### config.mk
export PLATFORM = asap7
export DESIGN_NAME = fifo_sync_flags
export DESIGN_NICKNAME = d
export VERILOG_FILES = /design/src/rtl/fifo_pkg.sv /design/src/rtl/fifo_mem_2p.sv /design/src/rtl/fifo_sync_flags.sv
export SDC_FILE = /design/constraint.sdc
export NUM_CORES = 1
export LEC_CHECK = 0
export BUFFER_PORTS_ARGS = -buffer_cell BUFx2_ASAP7_75t_R
export CAP_MARGIN = 20
export CORE_ASPECT_RATIO = 1.2
export CORE_MARGIN = 1.5
export CORE_UTILIZATION = 55
export CORNER = WC
export DETAILED_ROUTE_END_ITERATION = 7
export HOLD_SLACK_MARGIN = 12.0
export PLACE_DENSITY = 0.72
export SYNTH_ARGS = -nofsm -noshare
export SYNTH_HDL_FRONTEND = slang
export SYNTH_SLANG_ARGS = --single-unit
### constraint.sdc
# times in ps, capacitances in fF
create_clock -name clk -period 780 [get_ports clk]
set_input_delay 0 -clock clk [delete_from_list [all_inputs] [get_ports clk]]
set_output_delay 0 -clock clk [all_outputs]
set_load 2 [all_outputs]
### src/rtl/fifo_pkg.sv
// Shared FIFO helpers: log2 sizing and pointer-width derivation.
package fifo_pkg;

   // Ceiling log2 as a constant function, usable in parameter and port widths.
   function automatic int clog2(input int n);
      int r;
      r = 0;
      for (int i = 0; i < 31; i++) begin
         if ((1 << i) < n) r = i + 1;
      end
      return r;
   endfunction

   // Pointer width: index bits plus one wrap bit, so full and empty are distinguishable.
   function automatic int ptr_width(input int depth);
      return clog2(depth) + 1;
   endfunction

endpackage

### src/rtl/fifo_mem_2p.sv
// FIFO storage array: one synchronous write port, one combinational read port.
module fifo_mem_2p
   import fifo_pkg::*;
#(
   parameter int DATA_WIDTH = 32,
   parameter int DEPTH      = 8,
   parameter int ADDR_WIDTH = clog2(DEPTH)
) (
   input  logic                  clk,
   input  logic                  wr_en,
   input  logic [ADDR_WIDTH-1:0] wr_addr,
   input  logic [DATA_WIDTH-1:0] wr_data,
   input  logic [ADDR_WIDTH-1:0] rd_addr,
   output logic [DATA_WIDTH-1:0] rd_data
);

   logic [DATA_WIDTH-1:0] mem [DEPTH];

   // Storage is intentionally not reset; only the pointers decide what is valid.
   always_ff @(posedge clk) begin
      if (wr_en) mem[wr_addr] <= wr_data;
   end

   assign rd_data = mem[rd_addr];

endmodule

### src/rtl/fifo_sync_flags.sv
// Parametrised single-clock FIFO with occupancy count, threshold flags,
// one-cycle overflow/underflow pulses and selectable FWFT read mode.
module fifo_sync_flags
   import fifo_pkg::*;
#(
   parameter int DATA_WIDTH = 32,
   parameter int FIFO_DEPTH = 8,
   parameter int AF_THRESH  = FIFO_DEPTH - 2,
   parameter int AE_THRESH  = 2,
   parameter int FWFT       = 0
) (
   input  logic                             clk,
   input  logic                             rst,
   input  logic                             cs,
   input  logic                             wr_en,
   input  logic                             rd_en,
   input  logic [DATA_WIDTH-1:0]            data_in,
   output logic [DATA_WIDTH-1:0]            data_out,
   output logic                             empty,
   output logic                             full,
   output logic                             almost_empty,
   output logic                             almost_full,
   output logic [ptr_width(FIFO_DEPTH)-1:0] count,
   output logic                             overflow,
   output logic                             underflow
);

   localparam int AW = clog2(FIFO_DEPTH);
   localparam int PW = ptr_width(FIFO_DEPTH);

   localparam logic [PW-1:0] DEPTH_C = PW'(FIFO_DEPTH);
   localparam logic [PW-1:0] AF_C    = PW'(AF_THRESH);
   localparam logic [PW-1:0] AE_C    = PW'(AE_THRESH);
   localparam logic [PW-1:0] ONE_C   = PW'(1);

   logic [PW-1:0]         wr_ptr;
   logic [PW-1:0]         rd_ptr;
   logic [PW-1:0]         wr_ptr_nxt;
   logic [PW-1:0]         rd_ptr_nxt;
   logic [PW-1:0]         count_nxt;
   logic                  wr_acc;
   logic                  rd_acc;
   logic [DATA_WIDTH-1:0] mem_rd_data;

   // Accept logic and next-state pointers; a write into a full FIFO only
   // goes through when a read frees a slot on the same edge.
   always_comb begin
      rd_acc     = cs & rd_en & ~empty;
      wr_acc     = cs & wr_en & (~full | rd_acc);
      wr_ptr_nxt = wr_ptr;
      rd_ptr_nxt = rd_ptr;
      if (wr_acc) wr_ptr_nxt = wr_ptr + ONE_C;
      if (rd_acc) rd_ptr_nxt = rd_ptr + ONE_C;
      count_nxt  = wr_ptr_nxt - rd_ptr_nxt;
   end

   // Pointers, count and flags are all registered from the next-state pointers,
   // so they describe the FIFO as it stands right after the edge.
   always_ff @(posedge clk) begin
      if (rst) begin
         wr_ptr       <= '0;
         rd_ptr       <= '0;
         count        <= '0;
         empty        <= 1'b1;
         full         <= 1'b0;
         almost_empty <= 1'b1;
         almost_full  <= 1'b0;
         overflow     <= 1'b0;
         underflow    <= 1'b0;
      end else begin
         wr_ptr       <= wr_ptr_nxt;
         rd_ptr       <= rd_ptr_nxt;
         count        <= count_nxt;
         empty        <= (count_nxt == '0);
         full         <= (count_nxt == DEPTH_C);
         almost_empty <= (count_nxt <= AE_C);
         almost_full  <= (count_nxt >= AF_C);
         overflow     <= cs & wr_en & full & ~rd_acc;
         underflow    <= cs & rd_en & empty;
      end
   end

   fifo_mem_2p #(
      .DATA_WIDTH (DATA_WIDTH),
      .DEPTH      (FIFO_DEPTH),
      .ADDR_WIDTH (AW)
   ) u_mem (
      .clk     (clk),
      .wr_en   (wr_acc),
      .wr_addr (wr_ptr[AW-1:0]),
      .wr_data (data_in),
      .rd_addr (rd_ptr[AW-1:0]),
      .rd_data (mem_rd_data)
   );

   generate
      if (FWFT != 0) begin : g_fwft
         // Head word is presented directly; forced to zero while empty so
         // unwritten storage never leaks out after reset.
         assign data_out = empty ? '0 : mem_rd_data;
      end else begin : g_std
         // Registered read: the popped head word appears the cycle after rd_acc.
         always_ff @(posedge clk) begin
            if (rst)         data_out <= '0;
            else if (rd_acc) data_out <= mem_rd_data;
         end
      end
   endgenerate

endmodule

==> metrics.md, run 1 <==
| Metric | Value |
|---|---|
| Status | finished clean |
| Post-DP HPWL | 1990 microns |
| Adder-cell share of the synthesized area | less than 1% |
| CP Launch Type | flip-flop |
| Skew final | approximately 10 ps |
| Register bit total from synthesis | 306 |
| Die Y | ~24 microns |
| R2r worst-path depth | 9 |
| CP required | a little over 900 ps |
| Fmax | about 1700 MHz |
| TNS Setup | 0 ps |
| XOR/XNOR Fraction of Synth Area | around 1.2% |
| Gr ovfl total | 0 |
| WHS Path Cells | 6 |
| Reg2reg end | almost_full |
| Clock Latency Late Sink | 140 ps |
| Num CTS Buffers | 38 |
| Simple-gate area share of the yosys netlist | between 20% and 30% |
| Vias | 13800 |
| H-tree depth | 2 |
| Maxcap violations | 0 |
| Clk Tree Root Cell | BUFx4 |
| Filler cells | between 1500 and 2000 |
| Die area | just under 500 sq um |
| Endpoint, Worst Hold | u_mem.mem[0][4] |
| GPL Wtd Cong | between 0.5 and 0.6 |
| Global-route wire length before repair | 6000 microns |
| CTS tree | built |
| Syn. warnings | 1 |
| Total Wirelength | 3750 microns |
| Main synth FF type | DFFHQNx1 |
| Vias in the first global route | around 12000 |
| Worst slew pin tran | 258 ps |
| Total Routing Usage GR | ~9.3% |
| Post-Synthesis Net Count | about 1600 |
| Clock slew at reported path FFs | around 24 ps |
| Ratio of final minimum period to clock period | between 70 and 80% |
| Worst Setup Path Type | flip-flop to flip-flop |
| Worst-path cell chain | XOR2x2, OA21x2, INVx1, FAx1, XNOR2x1, XNOR2x2, OR3x1, OAI21x1, BUFx2 |
| Largest net degree at the start of global routing | between 90 and 100 |
| Routed len/inst | around 1.9 microns |
| Hold crit path type | primary input to flip-flop |
| P_leak | roughly 2800 nW |
| Worst EP arrival | between 700 and 800 ps |
| Async SR Flop Fraction | 0% |
| Netlist cell types | 28 |
| Total power draw | 0.994 mW |
| Worst hold slack | between 15 and 20 ps |
| Initial Util | 55.9% |
| Port bufs | a little under 80 |
| Buffers & Inverters on Critical Path | 2 |
| Crit path max-delay cell type | DFFHQNx3 |
| Largest delay share family, worst path | XOR/XNOR gates |
| Clock Tree Buf Depth | 3 |
| PD cells | around 4400 mW/mm^2 |
| CP Max Fanout | 29 |
| Core Box Area | 355 sq um |
| Worst slew margin | 19.4% |
| Hold path startpoint | data_in[4] |
| Via-to-Cell Ratio | between 6 and 7 |
| NumNets Final | between 1500 and 2000 |
| TritonRoute pass-1 iters | 4 |
| Die Width | 20.3 microns |
| Mapped Area | 198 sq um |
| Initial DRC count | 401 |
| Cell Rows | 76 |
| Antenna cells | 0 |
| Sink Count | roughly 310 |
| Final setup fails | 0 |
| Synthesized instance count | 1593 |
| # DRC | 0 |
| RSZ-0062 raised after global routing | false |
| Reg2reg start | rd_ptr[0] |
| Main combinational cell family by area after synthesis | simple AND/OR/NAND/NOR gates |
| Area Overhead vs Synth | 14.3% |
| Avg Inst Size Synth | about 0.12 sq um |
| Post-route ant nets | 0 |
| Period minus WS final | slightly below 600 ps |
| Post-CTS Setup Bufs | 0 |
| Fin. Hold Viols | 0 |
| R2R setup slack | ~200 ps |
| I/O pins | slightly below 80 |
| Commonest non-fill, non-tap cell in the layout | BUFx2 |
| Post-synthesis compound-gate area fraction | 20.9% |
| Most frequent cells in the layout | BUFx2, DFFHQNx1, AO21x1 |
| Register area share after synthesis | roughly 45% |
| Critical Path Max Stage Delay | ~170 ps |
| Worst setup EP type | flip-flop |
| Slew Limit Fails | 0 |
| Share of cells above drive strength 1 | 30.9% |
| Max VDD drop | 1390 uV |
## synthesized netlist by cell type (all sizes together) (2+ instances only)
cell type,instances,share of area [%]
DFFHQN,306,45
AO21,258,11
NOR2,232,10
NAND2,193,8.5
INV,181,4.0
OA211,128,7.5
BUF,117,4.3
OR3,67,3.0
AND3,36,1.6
OA21,36,1.9
XNOR2,10,0.82
AND2,8,0.35
AND4,6,0.31
XOR2,4,0.33
OR2,3,0.13
MAJ,2,0.13
## sequential cells by signal, summed over array words and instances (netlist names), 4 cells and up
| signal | cells |
|---|---|
| u_mem.mem | 256 |
| wr_ptr | 4 |
| data_out | 32 |
| rd_ptr | 4 |
| count | 4 |
## worst reg2reg max path, stage by stage (launching register included)
cell and delay, ps:
DFFHQNx3 173, XOR2x2 78, OA21x2 39, INVx1 19, FAx1 42, XNOR2x1 47, XNOR2x2 66, OR3x1 54
OAI21x1 16, BUFx2 32
## metrics by stage
stage               util (%)  std cells  cell area, sq um  setup WS [ps]
floorplan                  -       1593               198            267
detailed placement      56.9       1728               202            227
global placement        56.9       1728               202            232
finish                  63.9       2003               227            200
CTS                     63.7       1994               226            205
global route            63.9       2003               227            185
## metal layers
metal	wire (microns)	global-route usage, %	vias to the layer above
M3	1850	19.4	610
M7	0	0	-
M2	1520	21.9	7397
M4	294	1.88	102
M6	0	0	0
M1	-	-	5643
M5	84	1.94	0
## where the power goes
part | internal, mW | switching [mW]
sequential | 0.456 | 0.0401
clock | 0.166 | 0.125
combinational | 0.126 | 0.0790
total | 0.748 | 0.244
## area by class of cell
class	count	area (sq um)	share of cell area, %
inverters	181	7.96	3.51
clock inverters	1	0.117	0.0515
multi-input cells	989	92.4	40.8
flip-flops and latches	306	89.3	39.4
repair buffers	314	23.4	10.3
well taps	152	4.43	1.96
clock buffers	60	8.94	3.95
## cell families after synthesis
kind of cell    Yosys count
simple gates            548
compound gates          424
flops                   306
buf+inv                 298
xor+xnor                 14
fa+ha+maj                 3
## timing repair
action,in CTS,in global routing
gates resized for setup,0,0
hold buffers,205,9
hold endpoints to repair,285,41
## how the worst max path moves through the flow
stage,start,depth (start not counted),end
floorplan,empty,9,full
global placement,rd_ptr[0],8,full
detailed placement,rd_ptr[0],8,full
CTS,rd_ptr[0],9,almost_full
global route,rd_ptr[0],9,almost_full
finish,rd_ptr[0],9,almost_full
Power figures use the tool's default switching activity.
==> inputs of run 2 (changes only) <==
PLACE_DENSITY = 0.75   (was 0.72)
clock period = 520 ps   (was 780 ps; I/O delays follow)
==> run 2 against run 1 <==
Sequential power up 50%; clock power is 47% higher; non-clock buffer count increased by 14; register-to-register slack worse by 190 ps; setup slack got worse by 190 ps; critical path depth unchanged; hold slack lost 0.23 ps.
==> metrics.md, run 2 (synthesized netlist as in run 1, its figures left out) <==
| Metric | Value |
|---|---|
| Sink Count | 306 (unchanged) |
| Worst slew margin | 20.2% (was 19.4%) |
| Slew Limit Fails | 0 (unchanged) |
| Worst hold slack | 19.3 ps (was 19.5 ps) |
| Hold crit path type | primary input to flip-flop (unchanged) |
| Biggest regs | u_mem.mem: 256 flops, data_out: 32 flops (unchanged) |
| Max FFs per register | 256 (unchanged) |
| Die area | 484 sq um (unchanged) |
| Worst setup EP type | flip-flop (unchanged) |
| NumNets Final | 1882 (was 1868) |
| CP Launch Type | flip-flop (unchanged) |
| Wl on M2 | 1470 microns (was 1520 microns) |
| Fin. Hold Viols | 0 (unchanged) |
| Die Width | 20.3 microns (unchanged) |
| Worst EP arrival | 626 ps (was 706 ps) |
| Final WS setup | 9.52 ps (was 200 ps) |
| TNS Setup | 0 ps (unchanged) |
| I/O pins | 79 (unchanged) |
| Placement Setup Slack | -4.16 ps (was 227 ps) |
| Clock Latency Late Sink | 139 ps (was 140 ps) |
| Highest metal used | M5 (unchanged) |
| Antenna cells | 0 (unchanged) |
| Total power draw | 1.48 mW (was 0.994 mW) |
| Skew final | 9.74 ps (was 9.99 ps) |
| Vias in the first global route | 12600 (was 12400) |
| Worst Setup Path Type | flip-flop to flip-flop (unchanged) |
| Placed Cells | 1744 (was 1728) |
| Worst-path cell chain | NAND3x1, XOR2x2, OA21x2, INVx1, FAx1, XNOR2x1, XNOR2x2, OR3x1, OAI21x1 (was XOR2x2, OA21x2, INVx1, FAx1, XNOR2x1, XNOR2x2, OR3x1, OAI21x1, BUFx2) |
| Commonest non-fill, non-tap cell in the layout | BUFx2 (unchanged) |
| Core Box Area | 355 sq um (unchanged) |
| Share of cells above drive strength 1 | 31.7% (was 30.9%) |
| Maxcap violations | 0 (unchanged) |
| CP required | 636 ps (was 906 ps) |
| Max VDD drop | 2160 uV (was 1390 uV) |
| Total Routing Usage GR | 9.17% (was 9.30%) |
| Initial DRC count | 261 (was 401) |
| M3 WL post-DR | 1820 microns (was 1850 microns) |
| Reg with most FFs | u_mem.mem (unchanged) |
| Initial Util | 55.9% (unchanged) |
| PD cells | 6510 mW/mm^2 (was 4390 mW/mm^2) |
| CTS tree | built (unchanged) |
| # DRC | 0 (unchanged) |
| Clock Tree Buf Depth | 3 (unchanged) |
| Buffers & Inverters on Critical Path | 1 (was 2) |
| Critical Path Max Stage Delay | 100 ps (was 173 ps) |
| Period minus WS final | 510 ps (was 580 ps) |
| Global-route wire length before repair | 5960 microns (was 6000 microns) |
| TritonRoute pass-1 iters | 4 (unchanged) |
| GPL Wtd Cong | 0.532 (about the same) |
| Final Util | 64.3% (was 63.9%) |
| Ratio of final minimum period to clock period | 98.2% (was 74.4%) |
| Post-DP HPWL | 2040 microns (was 1990 microns) |
| Status | finished clean (unchanged) |
| Crit path max-delay cell type | DFFHQNx1 (was DFFHQNx3) |
| Final setup fails | 0 (unchanged) |
| Cell Rows | 76 (unchanged) |
| Clock slew at reported path FFs | 21 ps (was 24 ps) |
| Fmax | 1960 MHz (was 1720 MHz) |
| Largest net degree at the start of global routing | 73 (was 96) |
| Area Overhead vs Synth | 15.0% (was 14.3%) |
| Most frequent cells in the layout | BUFx2, DFFHQNx1, AO21x1 (unchanged) |
| Post-route ant nets | 0 (unchanged) |
| Die Y | 23.8 microns (unchanged) |
| CP Max Fanout | 4 (was 29) |
| H-tree depth | 2 (unchanged) |
| Gr ovfl total | 0 (unchanged) |
| Vias | 13600 (was 13800) |
| P_leak | 2790 nW (was 2750 nW) |
| Total Wirelength | 3680 microns (was 3750 microns) |
| Port bufs | 78 (unchanged) |
| Routed len/inst | 1.82 microns (was 1.87 microns) |
| Via-to-Cell Ratio | 6.71 (was 6.87) |
| M4 WL | 297 microns (was 294 microns) |
| Clk Tree Root Cell | BUFx4 (unchanged) |
| Largest delay share family, worst path | XOR/XNOR gates (unchanged) |
| Num CTS Buffers | 38 (unchanged) |
| Finished Cell Area | 228 sq um (was 227 sq um) |
| Worst slew pin tran | 255 ps (was 258 ps) |
| Layout Cells excl Fill | 2021 (was 2003) |
| Post-DP Area | 203 sq um (was 202 sq um) |
-- run 2: layout make-up --
type | count | area [sq um]
fillers | 1896 | 127
clock buffers | 63 | 8.78
flip-flops and latches | 306 | 89.3
well taps | 152 | 4.43
inverters | 181 | 7.98
multi-input cells | 989 | 92.4
repair buffers | 328 | 24.8
clock inverters | 2 | 0.146
-- run 2: worst register-to-register path: cells and delay by family (launching register included) --
family	cells	stage delay (ps)
AO/OA/AOI/OAI	2	53
XOR/XNOR	3	159
adder cells (fa/ha/maj)	1	46
buffers and inverters	1	21
flip-flops	1	100
AND/OR/NAND/NOR	2	110
-- run 2: layer usage --
layer | track usage, % | vias up
M1 | - | 5674
M2 | 21.4 | 7219
M3 | 19.4 | 572
M4 | 1.76 | 88
M5 | 1.84 | 0
M6 | 0 | 0
M7 | 0 | -
-- run 2: path summary, 6_finish.rpt --
kind | slack (ps) | endpoint | from | cells past startpoint
hold / removal | 19 | u_mem.mem[6][27] | data_in[27] | 6
setup reg to reg | 10 | almost_full | empty | 9
hold reg to reg | 97 | u_mem.mem[5][10] | u_mem.mem[5][10] | 2
setup / recovery | 10 | almost_full | empty | 9
-- run 2: what timing repair did --
action                     in CTS  in global routing
setup buffers                   0                  2
resized for setup               0                  3
hold buffers                  207                  3
hold endpoints to repair      287                  7
setup endpoints to repair       0                  4
-- run 2: report_power, final --
| group | leakage [nW] | total, mW | internal, mW | switching [mW] |
|---|---|---|---|---|
| Sequential | 968 | 0.744 | 0.685 | 0.0585 |
| Clock | 157 | 0.427 | 0.238 | 0.189 |
| Combinational | 1660 | 0.314 | 0.191 | 0.121 |
